## src/rtl/board_pkg.sv

```systemverilog
// Board-wide constants and shared encodings for the measurement blocks.
package board_pkg;

  localparam int unsigned CLK_FREQ_HZ = 100_000_000;
  localparam int          FM_CNT_W    = 27;

  typedef enum logic [0:0] {
    FM_IDLE = 1'b0,
    FM_GATE = 1'b1
  } fm_state_t;

endpackage

```

## src/rtl/sync_edge_detect.sv

```systemverilog
// Two-flop synchronizer plus rising-edge detector for slow asynchronous inputs.
// This block is also used for buttons and switches.
module sync_edge_detect (
  input  logic clk_in,
  input  logic rst,
  input  logic d,
  output logic rise
);

  logic s1, s2, s3;

  always_ff @(posedge clk_in or posedge rst) begin
    if (rst) begin
      s1 <= 1'b0;
      s2 <= 1'b0;
      s3 <= 1'b0;
    end else begin
      // NOTE: non-blocking so each stage takes its neighbour's old value; blocking would collapse the chain.
      s1 <= d;
      s2 <= s1;
      s3 <= s2;
    end
  end

  assign rise = s2 & ~s3;

endmodule

```

## src/rtl/freq_meter.sv

```systemverilog
// Counts sig_in rising edges over back-to-back GATE_CYCLES windows of clk_in.
// Define FREQ_METER_PERIOD_MEAS_EN to add period_out (clk_in cycles between the last two edges).
module freq_meter
  import board_pkg::*;
#(
  parameter int unsigned GATE_CYCLES = CLK_FREQ_HZ,
  parameter int          CNT_W       = FM_CNT_W
) (
  input  logic             clk_in,
  input  logic             rst,
  input  logic             en,
  input  logic             sig_in,
  output logic [CNT_W-1:0] freq_out,
  output logic             meas_valid,
  output logic             overflow
`ifdef FREQ_METER_PERIOD_MEAS_EN
  ,
  output logic [CNT_W-1:0] period_out
`endif
);

  // The gate counter is sized from the window length. This lets a narrow CNT_W still run a long window.
  localparam int                GATE_W    = $clog2(GATE_CYCLES);
  localparam logic [GATE_W-1:0] GATE_LAST = GATE_W'(GATE_CYCLES - 1);
  localparam logic [CNT_W-1:0]  CNT_MAX   = '1;

  fm_state_t        state;
  logic [GATE_W-1:0] gate_cnt;
  logic [CNT_W-1:0] edge_cnt, edge_cnt_nxt;
  logic             sat, sat_nxt;
  logic             edge_pulse;

  sync_edge_detect u_sync (
    .clk_in (clk_in),
    .rst    (rst),
    .d      (sig_in),
    .rise   (edge_pulse)
  );

  always_comb begin
    // NOTE: defaults first so every path assigns both outputs and no latch is inferred.
    edge_cnt_nxt = edge_cnt;
    sat_nxt      = sat;
    if (edge_pulse) begin
      if (edge_cnt == CNT_MAX) sat_nxt = 1'b1;
      else                     edge_cnt_nxt = edge_cnt + 1'b1;
    end
  end

  always_ff @(posedge clk_in or posedge rst) begin
    if (rst) begin
      state      <= FM_IDLE;
      gate_cnt   <= '0;
      edge_cnt   <= '0;
      sat        <= 1'b0;
      freq_out   <= '0;
      meas_valid <= 1'b0;
      overflow   <= 1'b0;
    end else begin
      meas_valid <= 1'b0;
      case (state)
        FM_IDLE: begin
          gate_cnt <= '0;
          edge_cnt <= '0;
          sat      <= 1'b0;
          if (en) state <= FM_GATE;
        end
        FM_GATE: begin
          if (!en) begin
            // The partial window is dropped and the published result is left untouched.
            state    <= FM_IDLE;
            gate_cnt <= '0;
            edge_cnt <= '0;
            sat      <= 1'b0;
          end else if (gate_cnt == GATE_LAST) begin
            // An edge arriving in the closing cycle still belongs to this window.
            freq_out   <= edge_cnt_nxt;
            overflow   <= sat_nxt;
            meas_valid <= 1'b1;
            gate_cnt   <= '0;
            edge_cnt   <= '0;
            sat        <= 1'b0;
          end else begin
            gate_cnt <= gate_cnt + 1'b1;
            edge_cnt <= edge_cnt_nxt;
            sat      <= sat_nxt;
          end
        end
        default: state <= FM_IDLE;
      endcase
    end
  end

`ifdef FREQ_METER_PERIOD_MEAS_EN
  logic [CNT_W-1:0] period_cnt;
  logic             have_prev;

  always_ff @(posedge clk_in or posedge rst) begin
    if (rst) begin
      period_cnt <= '0;
      have_prev  <= 1'b0;
      period_out <= '0;
    end else if (!en || state == FM_IDLE) begin
      period_cnt <= '0;
      have_prev  <= 1'b0;
    end else if (edge_pulse) begin
      // The first edge after enabling only starts the interval.
      if (have_prev) period_out <= period_cnt;
      period_cnt <= CNT_W'(1);
      have_prev  <= 1'b1;
    end else if (period_cnt != CNT_MAX) begin
      period_cnt <= period_cnt + 1'b1;
    end
  end
`endif

endmodule

```

## config.mk

```make
export PLATFORM = ihp-sg13g2
export DESIGN_NAME = freq_meter
export DESIGN_NICKNAME = d
export VERILOG_FILES = /design/src/rtl/board_pkg.sv /design/src/rtl/sync_edge_detect.sv /design/src/rtl/freq_meter.sv
export SDC_FILE = /design/constraint.sdc
export NUM_CORES = 1
export LEC_CHECK = 0
export ABC_AREA = 1
export BUFFER_PORTS_ARGS = -buffer_cell sg13g2_buf_2
export CAP_MARGIN = 15
export CORE_AREA = 18 18 145 148
export DETAILED_ROUTE_END_ITERATION = 7
export DIE_AREA = 0 0 163 166
export GPL_TIMING_DRIVEN = 0
export PLACE_DENSITY_LB_ADDON = 0.1
export SYNTH_ARGS = -nofsm -noshare
export SYNTH_HDL_FRONTEND = slang
export SYNTH_SLANG_ARGS = --single-unit
```

## constraint.sdc

```tcl
create_clock -name clk_in -period 2.2 [get_ports clk_in]
set_input_delay 0.11 -clock clk_in [delete_from_list [all_inputs] [get_ports clk_in]]
set_output_delay 0.11 -clock clk_in [all_outputs]
set_load 0.005 [all_outputs]
```

==> metrics.cfg, run 1 <==
[clocking]
cts_tree=done
cts.reportedPaths.clkPinSlew_ps=40
clk_latency_ps=340
clk_path_buf_depth=2
cts.sinks=88
htreeDepth=4
cts-root-buf=buf_4
cts_buffers=17

[sta]
slew_headroom_pct=89.0
drv_fanout=1
maxSlewViolCount=0
tightest_slew_ps=277
hold_viol_final=0
fin_skew_ps=3.04
post-route-min-period_ps=1980
holdWs_ps=136
final-setup-viol-count=0
timing.final.crit_share_pct=89.8
fmax_mhz=506
setup-tns-final_ps=0

[grt]
track_usage_pct=6.42
grt_first_pass_wirelength_um=19900
grt_max_degree=17
grt_pass1_vias=3156
grt_overflow=0
grt-busiest-layer=Metal2
metal2_usage_pct=16.2
antenna_found_initial=0
globalRoutemetal4Util_pct=0
grt_util_metal3_pct=10.1

[floorplan]
fp.coreArea_um2=16300
tapcell.inserted=0
die-width_um=163
die_area_um2=27100
pin_count=33
fp.dieH_um=166
row_count=34
initial_core_util_pct=43.7

[power]
p_leak_nw=543
ir_worst_vdd_mv=5.67
p_per_area_nw_per_um2=392

[route]
avgViaCountPerCell=5.67
dr.first_iter.drc_count=121
wl_per_cell_um=22.9
drc=0
drt-metal2-wl_um=6820
vias=2977
dr.pass1.iters=4
metal3WireLength_um=5160
ant_nets=0
finalWirelength_um=12000
dr_wl_metal4_um=64

[final_layout]
final_layout_size_suffix_gt1_share_pct=11.8
final_cell_count_no_fill=525
nets=523
fill_cells=952
synthToLayoutAreaGrowth_pct=14.1
fin_area_um2=8130
finish.utilization_pct=49.9
antenna_cells=0

[yosys]
syn_inst=436
yosysTopAreaCell=dfrbpq_1
synth_top_cell_area_share_pct=60.5
ys_types=21
avgSynthCellArea_um2=16.3
syn_nets=440
ys_warn_count=1
synth_flop_cell=dfrbpq_1
synth.top_cells.by_area=dfrbpq_1, nor2_1, nand2_1
netlist_area_um2=7120
seq_area_frac_synth_pct=60.5
ys_ff_latch=88

[worst_setup_path]
rr_worst_depth=14
reg2reg_from=gate_cnt[0]
r2r_slack_ps=220
r2r_end=gate_cnt[24]
cp_max_fo=5
worstPathArrival_ps=2190
worstPathRequired_ps=2420
startpoint_type=flop
crit_type=flop to flop
critPathCaptureType=flop

[worst_hold_path]
min_path_type=input port to asynchronous set/reset pin

[place]
globalplace.congestion=0.444
dp.cells=496
placed_area_um2=7620
dp_hpwl_um=9170
portBuffers=32

[job]
cap_violations=0

[status]
status=finished with violations
failed_checks=max-fanout violations

[placed cells by master (no fill, tap or decap), types with 6 or more instances in the layout]
cell,n
nor2_1,84
buf_2,36
nor3_1,32
dfrbpq_1,88
nand3_1,7
nor2b_1,6
inv_1,58
nand2_1,63
o21ai_1,34
nand4_1,8
buf_1,39
a21oi_1,16
buf_8,16
[sequential cells by signal, summed over array words and instances, names as in the netlist]
name,flops
gate_cnt,27
u_sync.s3,1
u_sync.s1,1
sat,1
freq_out,27
state,1
meas_valid,1
edge_cnt,27
u_sync.s2,1
overflow,1
[kinds of logic after synthesis]
| logic type | share of synthesized area [%] |
|---|---|
| flip-flops | 60.5 |
| AND/OR/NAND/NOR | 26.0 |
| XOR/XNOR | 1.43 |
| AO/OA/AOI/OAI | 6.90 |
| buffers and inverters | 5.15 |
[how the worst max path moves through the flow]
stage                     cells past startpoint            to  slack [ps]         from
final                                        14  gate_cnt[24]         220  gate_cnt[0]
after global routing                         13  gate_cnt[26]         -30  gate_cnt[0]
after CTS                                    12   freq_out[9]          30  gate_cnt[0]
after detailed placement                     12   freq_out[9]          40  gate_cnt[0]
after global placement                        2  freq_out[21]        -310          rst
after floorplan                               1   edge_cnt[0]         360          rst
[critical path: stages (launching register included)]
cell	delay, ps
dfrbpq_1	210
nand2_2	80
nor3_2	130
nand4_1	130
buf_2	120
nor3_2	130
nand4_1	140
buf_2	120
nor3_2	150
nand4_1	190
inv_1	110
nand2_2	100
nor3_1	140
nor2_1	60
nor2_1	50
[cells in the mapped netlist (6+ instances only)]
| master | count |
|---|---|
| inv_1 | 50 |
| nor2b_1 | 6 |
| nor2_1 | 84 |
| a21oi_1 | 16 |
| nand3_1 | 7 |
| buf_1 | 13 |
| nand2_1 | 63 |
| o21ai_1 | 34 |
| dfrbpq_1 | 88 |
| nor3_1 | 32 |
| nand4_1 | 8 |
[metal layers]
metal | part of all wire (%) | vias up
Metal1 | - | 1652
Metal5 | 0 | -
Metal2 | 57 | 1300
Metal3 | 43 | 25
Metal4 | 0.53 | 0
[per-stage QoR]
| step | power, W | setup WS (ps) |
|---|---|---|
| 5_1_grt | 0.00329 | -28.0 |
| 6_report | 0.00319 | 224 |
| 4_1_cts | 0.00321 | 27.5 |
| 2_1_floorplan | 0.00222 | 361 |
| 3_3_place_gp | 0.00224 | -307 |
| 3_5_place_dp | 0.00224 | 44.5 |
[power breakdown]
part / total (W) / switching, W / internal, W
Sequential: 0.00217 / 0.00000165 / 0.00216
Clock: 0.000969 / 0.000409 / 0.000559
Combinational: 0.0000514 / 0.0000389 / 0.0000124
Total: 0.00319 / 0.000449 / 0.00274
[cell type report]
class	instances	area (um^2)	area share, %
plain buffers	13	94.3	1.16
clock buffers	17	392	4.82
clock inverters	8	43.5	0.536
inverters	50	272	3.35
multi-input cells	285	2470	30.3
flip-flops and latches	88	4310	53.0
repair buffers	64	548	6.74
[timing repair]
action / in CTS / in global routing
hold endpoints to repair: 2 / 0
endpoints found under the setup margin: 0 / 21
resized for setup: 0 / 4
setup buffers: 0 / 2
hold buffers: 2 / 0
(Power assumes the default switching activity.)
==> run 2: changes to the inputs <==
- CTS_BUF_LIST: unset -> sg13g2_buf_8
==> metrics.cfg, run 2 (same netlist as run 1, synthesis figures left out) <==
[route]
finalWirelength_um=12100
wl_per_cell_um=22.8
dr.pass1.iters=4
drt-metal2-wl_um=6840
dr.first_iter.drc_count=119
avgViaCountPerCell=5.64
drc=0
dr_wl_metal4_um=73
vias=2988
metal3WireLength_um=5150
ant_nets=0

[sta]
tightest_slew_ps=289
drv_fanout=1
hold_viol_final=0
fmax_mhz=509
fin_skew_ps=6.26
final-setup-viol-count=0
holdWs_ps=204
timing.final.crit_share_pct=89.3
slew_headroom_pct=88.5
post-route-min-period_ps=1960
maxSlewViolCount=0

[worst_setup_path]
critPathCaptureType=flop
worstPathRequired_ps=2300
reg2reg_from=gate_cnt[0]
r2r_slack_ps=240
r2r_end=gate_cnt[26]
crit_type=flop to flop
rr_worst_depth=13
worstPathArrival_ps=2070
cp_max_fo=5
startpoint_type=flop

[grt]
grt_pass1_vias=3157
metal2_usage_pct=16.2
grt_max_degree=17
antenna_found_initial=0
globalRoutemetal4Util_pct=0
grt_util_metal3_pct=10.1
grt_first_pass_wirelength_um=19900
grt-busiest-layer=Metal2
grt_overflow=0
track_usage_pct=6.43

[job]
cap_violations=0

[power]
p_total_w=0.00320
p_per_area_nw_per_um2=392
ir_worst_vdd_mv=5.63
p_leak_nw=540

[final_layout]
layout_common_cells=dfrbpq_1, nor2_1, nand2_1
final_common_cell=dfrbpq_1
multi_input_area_um2=2470
antenna_cells=0
regArea_um2=4310
fin_area_um2=8170
nets=528
synthToLayoutAreaGrowth_pct=14.8
fill_cells=954
final_layout_size_suffix_gt1_share_pct=11.7
top_regs=edge_cnt (27), freq_out (27), gate_cnt (27)

[clocking]
cts.sinks=88
cts_buffers=17
clk_latency_ps=230
htreeDepth=4
cts_tree=done
clk_path_buf_depth=2
cts-root-buf=buf_8
cts.reportedPaths.clkPinSlew_ps=30

[place]
placed_area_um2=7620
dp_hpwl_um=9170
globalplace.congestion=0.444
portBuffers=32

[floorplan]
tapcell.inserted=0
pin_count=33
row_count=34
initial_core_util_pct=43.7
fp.coreArea_um2=16300
die_area_um2=27100
fp.dieH_um=166
die-width_um=163

[status]
failed_checks=max-fanout violations
status=finished with violations

[worst_hold_path]
worstHoldStart=u_sync.s1
min_path_type=flop to flop
whs_path_depth=0
hold-path-endpoint=u_sync.s2

run 2: worst max-delay path, cell delays in order, from the launching register on:
cell and delay (ps):
dfrbpq_1 210, nand2_2 80, nor3_2 130, nand4_1 130, buf_2 120, nor3_2 130
nand4_1 140, buf_2 120, nor3_2 130, nand4_1 190, nor3_2 190, nand3_1 130
nand2_1 50, nor2b_1 90
run 2: metal layers:
metal   vias up  share of wire, %
Metal1     1662                 -
Metal2     1301                57
Metal3       25                43
Metal4        0              0.61
Metal5        -                 0
run 2: report_power, final:
part           switching [W]  internal (W)  total (W)
combinational      0.0000389     0.0000124  0.0000513
sequential        0.00000165       0.00217    0.00217
clock               0.000406      0.000573   0.000980
total               0.000447       0.00275    0.00320
run 2: layout make-up:
cell class                 instances  area share, %
sequential                        88           52.8
multi-input combinational        285           30.2
timing repair buffer              69           7.15
clock buffer                      17           4.91
inverter                          50           3.33
buffer                            13           1.15
clock inverter                     8          0.533
run 2: repair_timing:
action,4_1_cts,5_1_grt
endpoints found under the setup margin,0,22
gates resized for setup,0,4
setup buffers,0,7
endpoints found under the hold margin,2,0
hold buffers,2,0
run 2: how the worst max path moves through the flow:
stage	start	to	slack, ps	cells past startpoint
floorplan	rst	edge_cnt[0]	360	1
global placement	rst	freq_out[21]	-310	2
detailed placement	gate_cnt[0]	freq_out[9]	40	12
CTS	gate_cnt[0]	freq_out[9]	30	12
global route	gate_cnt[0]	gate_cnt[26]	-10	13
finish	gate_cnt[0]	gate_cnt[26]	240	13
run 2: per-stage QoR:
step	instances	util [%]	worst slack (ps)	TNS (ps)
final	530	50.2	235	0
after global routing	530	50.2	-13.8	-13.8
after CTS	523	49.7	29.0	0
after detailed placement	496	46.8	44.5	0
after global placement	468	45.5	-307	-25370
after floorplan	436	-	361	0
==> run 3: changes to the inputs <==
- GPL_TIMING_DRIVEN: 0 -> unset
- SKIP_CTS_REPAIR_TIMING: unset -> 1
==> metrics.cfg, run 3 (same netlist as run 1, synthesis figures left out) <==
[worst_setup_path]
critPathCaptureType=flop
cp_num_buf_inv=1
worstPathArrival_ps=2000
cp_slowest_stage_delay_ps=210
worstPathRequired_ps=2300
critPathSlowestCell=nand4_1
cp_max_fo=5
startpoint_type=flop
crit_type=flop to flop
critPathTopFamily=simple AND/OR/NAND/NOR gates
crit_top_cell=nor3_2
cp_cell_sequence=nand2_2 -> nor3_2 -> nand4_1 -> buf_2 -> nor3_2 -> nand4_1 -> nor3_2 -> nand4_1 -> nor3_2 -> nand3_1 -> nand2_1 -> nor2b_1

[clocking]
clk_path_buf_depth=2
cts-root-buf=buf_8
htreeDepth=4
cts.reportedPaths.clkPinSlew_ps=30
cts_tree=done
cts.sinks=88
clk_latency_ps=230
cts_buffers=17

[sta]
fmax_mhz=527
slew_headroom_pct=87.8
rsz0062_at_grt=no
setup-tns-final_ps=0
final-setup-viol-count=0
hold_viol_final=0
timing.final.crit_share_pct=86.3
drv_fanout=1
tightest_slew_ps=306
maxSlewViolCount=0
fin_skew_ps=4.59
post-route-min-period_ps=1900

[route]
dr_wl_metal4_um=35
ant_nets=0
finalWirelength_um=10600
avgViaCountPerCell=5.64
vias=2935
dr.first_iter.drc_count=121
dr.pass1.iters=4
drc=0
metal3WireLength_um=4680
wl_per_cell_um=20.4
drt-metal2-wl_um=5920

[worst_hold_path]
min_path_type=flop to flop

[floorplan]
initial_core_util_pct=43.7
pin_count=33
fp.dieH_um=166
die-width_um=163
row_count=34
die_area_um2=27100
fp.coreArea_um2=16300
tapcell.inserted=0

[power]
p_leak_nw=547
ir_worst_vdd_mv=6.87
p_per_area_nw_per_um2=395

[final_layout]
antenna_cells=0
nets=518
final_cell_count_no_fill=520
final_layout_size_suffix_gt1_share_pct=11.7
synthToLayoutAreaGrowth_pct=13.7
finish.utilization_pct=49.7
top_regs=edge_cnt (27), freq_out (27), gate_cnt (27)
layout_common_cells=dfrbpq_1, nor2_1, nand2_1
final_common_cell=dfrbpq_1

[grt]
track_usage_pct=5.73
grt_first_pass_wirelength_um=18300
grt_overflow=0
antenna_found_initial=0
grt_pass1_vias=3128
grt_max_degree=17

[place]
dp.cells=492
portBuffers=32
globalplace.congestion=0.444
dp_hpwl_um=8080

[status]
failed_checks=max-fanout violations
status=finished with violations

[job]
cap_violations=0

## run 3: per-stage QoR
stage	power, W	hold slack [ps]	cell area (um^2)	setup WS, ps
2_1_floorplan	0.00222	142	7120	361
3_3_place_gp	0.00224	185	7610	363
3_5_place_dp	0.00224	184	7610	299
4_1_cts	0.00322	-38.3	8050	276
5_1_grt	0.00329	202	8090	17.5
6_report	0.00319	192	8090	301
## run 3: report_power, final
group	internal, W	switching, W	total [W]
clock network	0.000573	0.000403	0.000977
registers	0.00217	0.00000142	0.00217
logic	0.0000134	0.0000365	0.0000499
## run 3: path summary, 6_finish.rpt
check / startpoint / end / slack [ps] / cells after the start
worst max-delay path: gate_cnt[0] / gate_cnt[26] / 300 / 12
worst min-delay path: u_sync.s1 / u_sync.s2 / 190 / 0
worst max register to register: gate_cnt[0] / gate_cnt[26] / 300 / 12
worst min register to register: u_sync.s1 / u_sync.s2 / 190 / 0
max in group asynchronous: rst / gate_cnt[26] / 1320 / 5
min in group asynchronous: rst / edge_cnt[12] / 240 / 2
## run 3: final cells by class
cell class | instances | area (um^2)
Clock buffer | 17 | 401
Clock inverter | 8 | 43.5
Fill cell | 934 | 8190
Inverter | 50 | 272
Multi-Input combinational cell | 285 | 2440
Sequential cell | 88 | 4310
Timing Repair Buffer | 72 | 622
## run 3: routing by layer
layer   global-route usage [%]  share of wire [%]  vias up
Metal5                       0                  0        -
Metal4                       0               0.33        0
Metal1                       -                  -     1635
Metal3                    9.24                 44       12
Metal2                    14.1                 56     1288
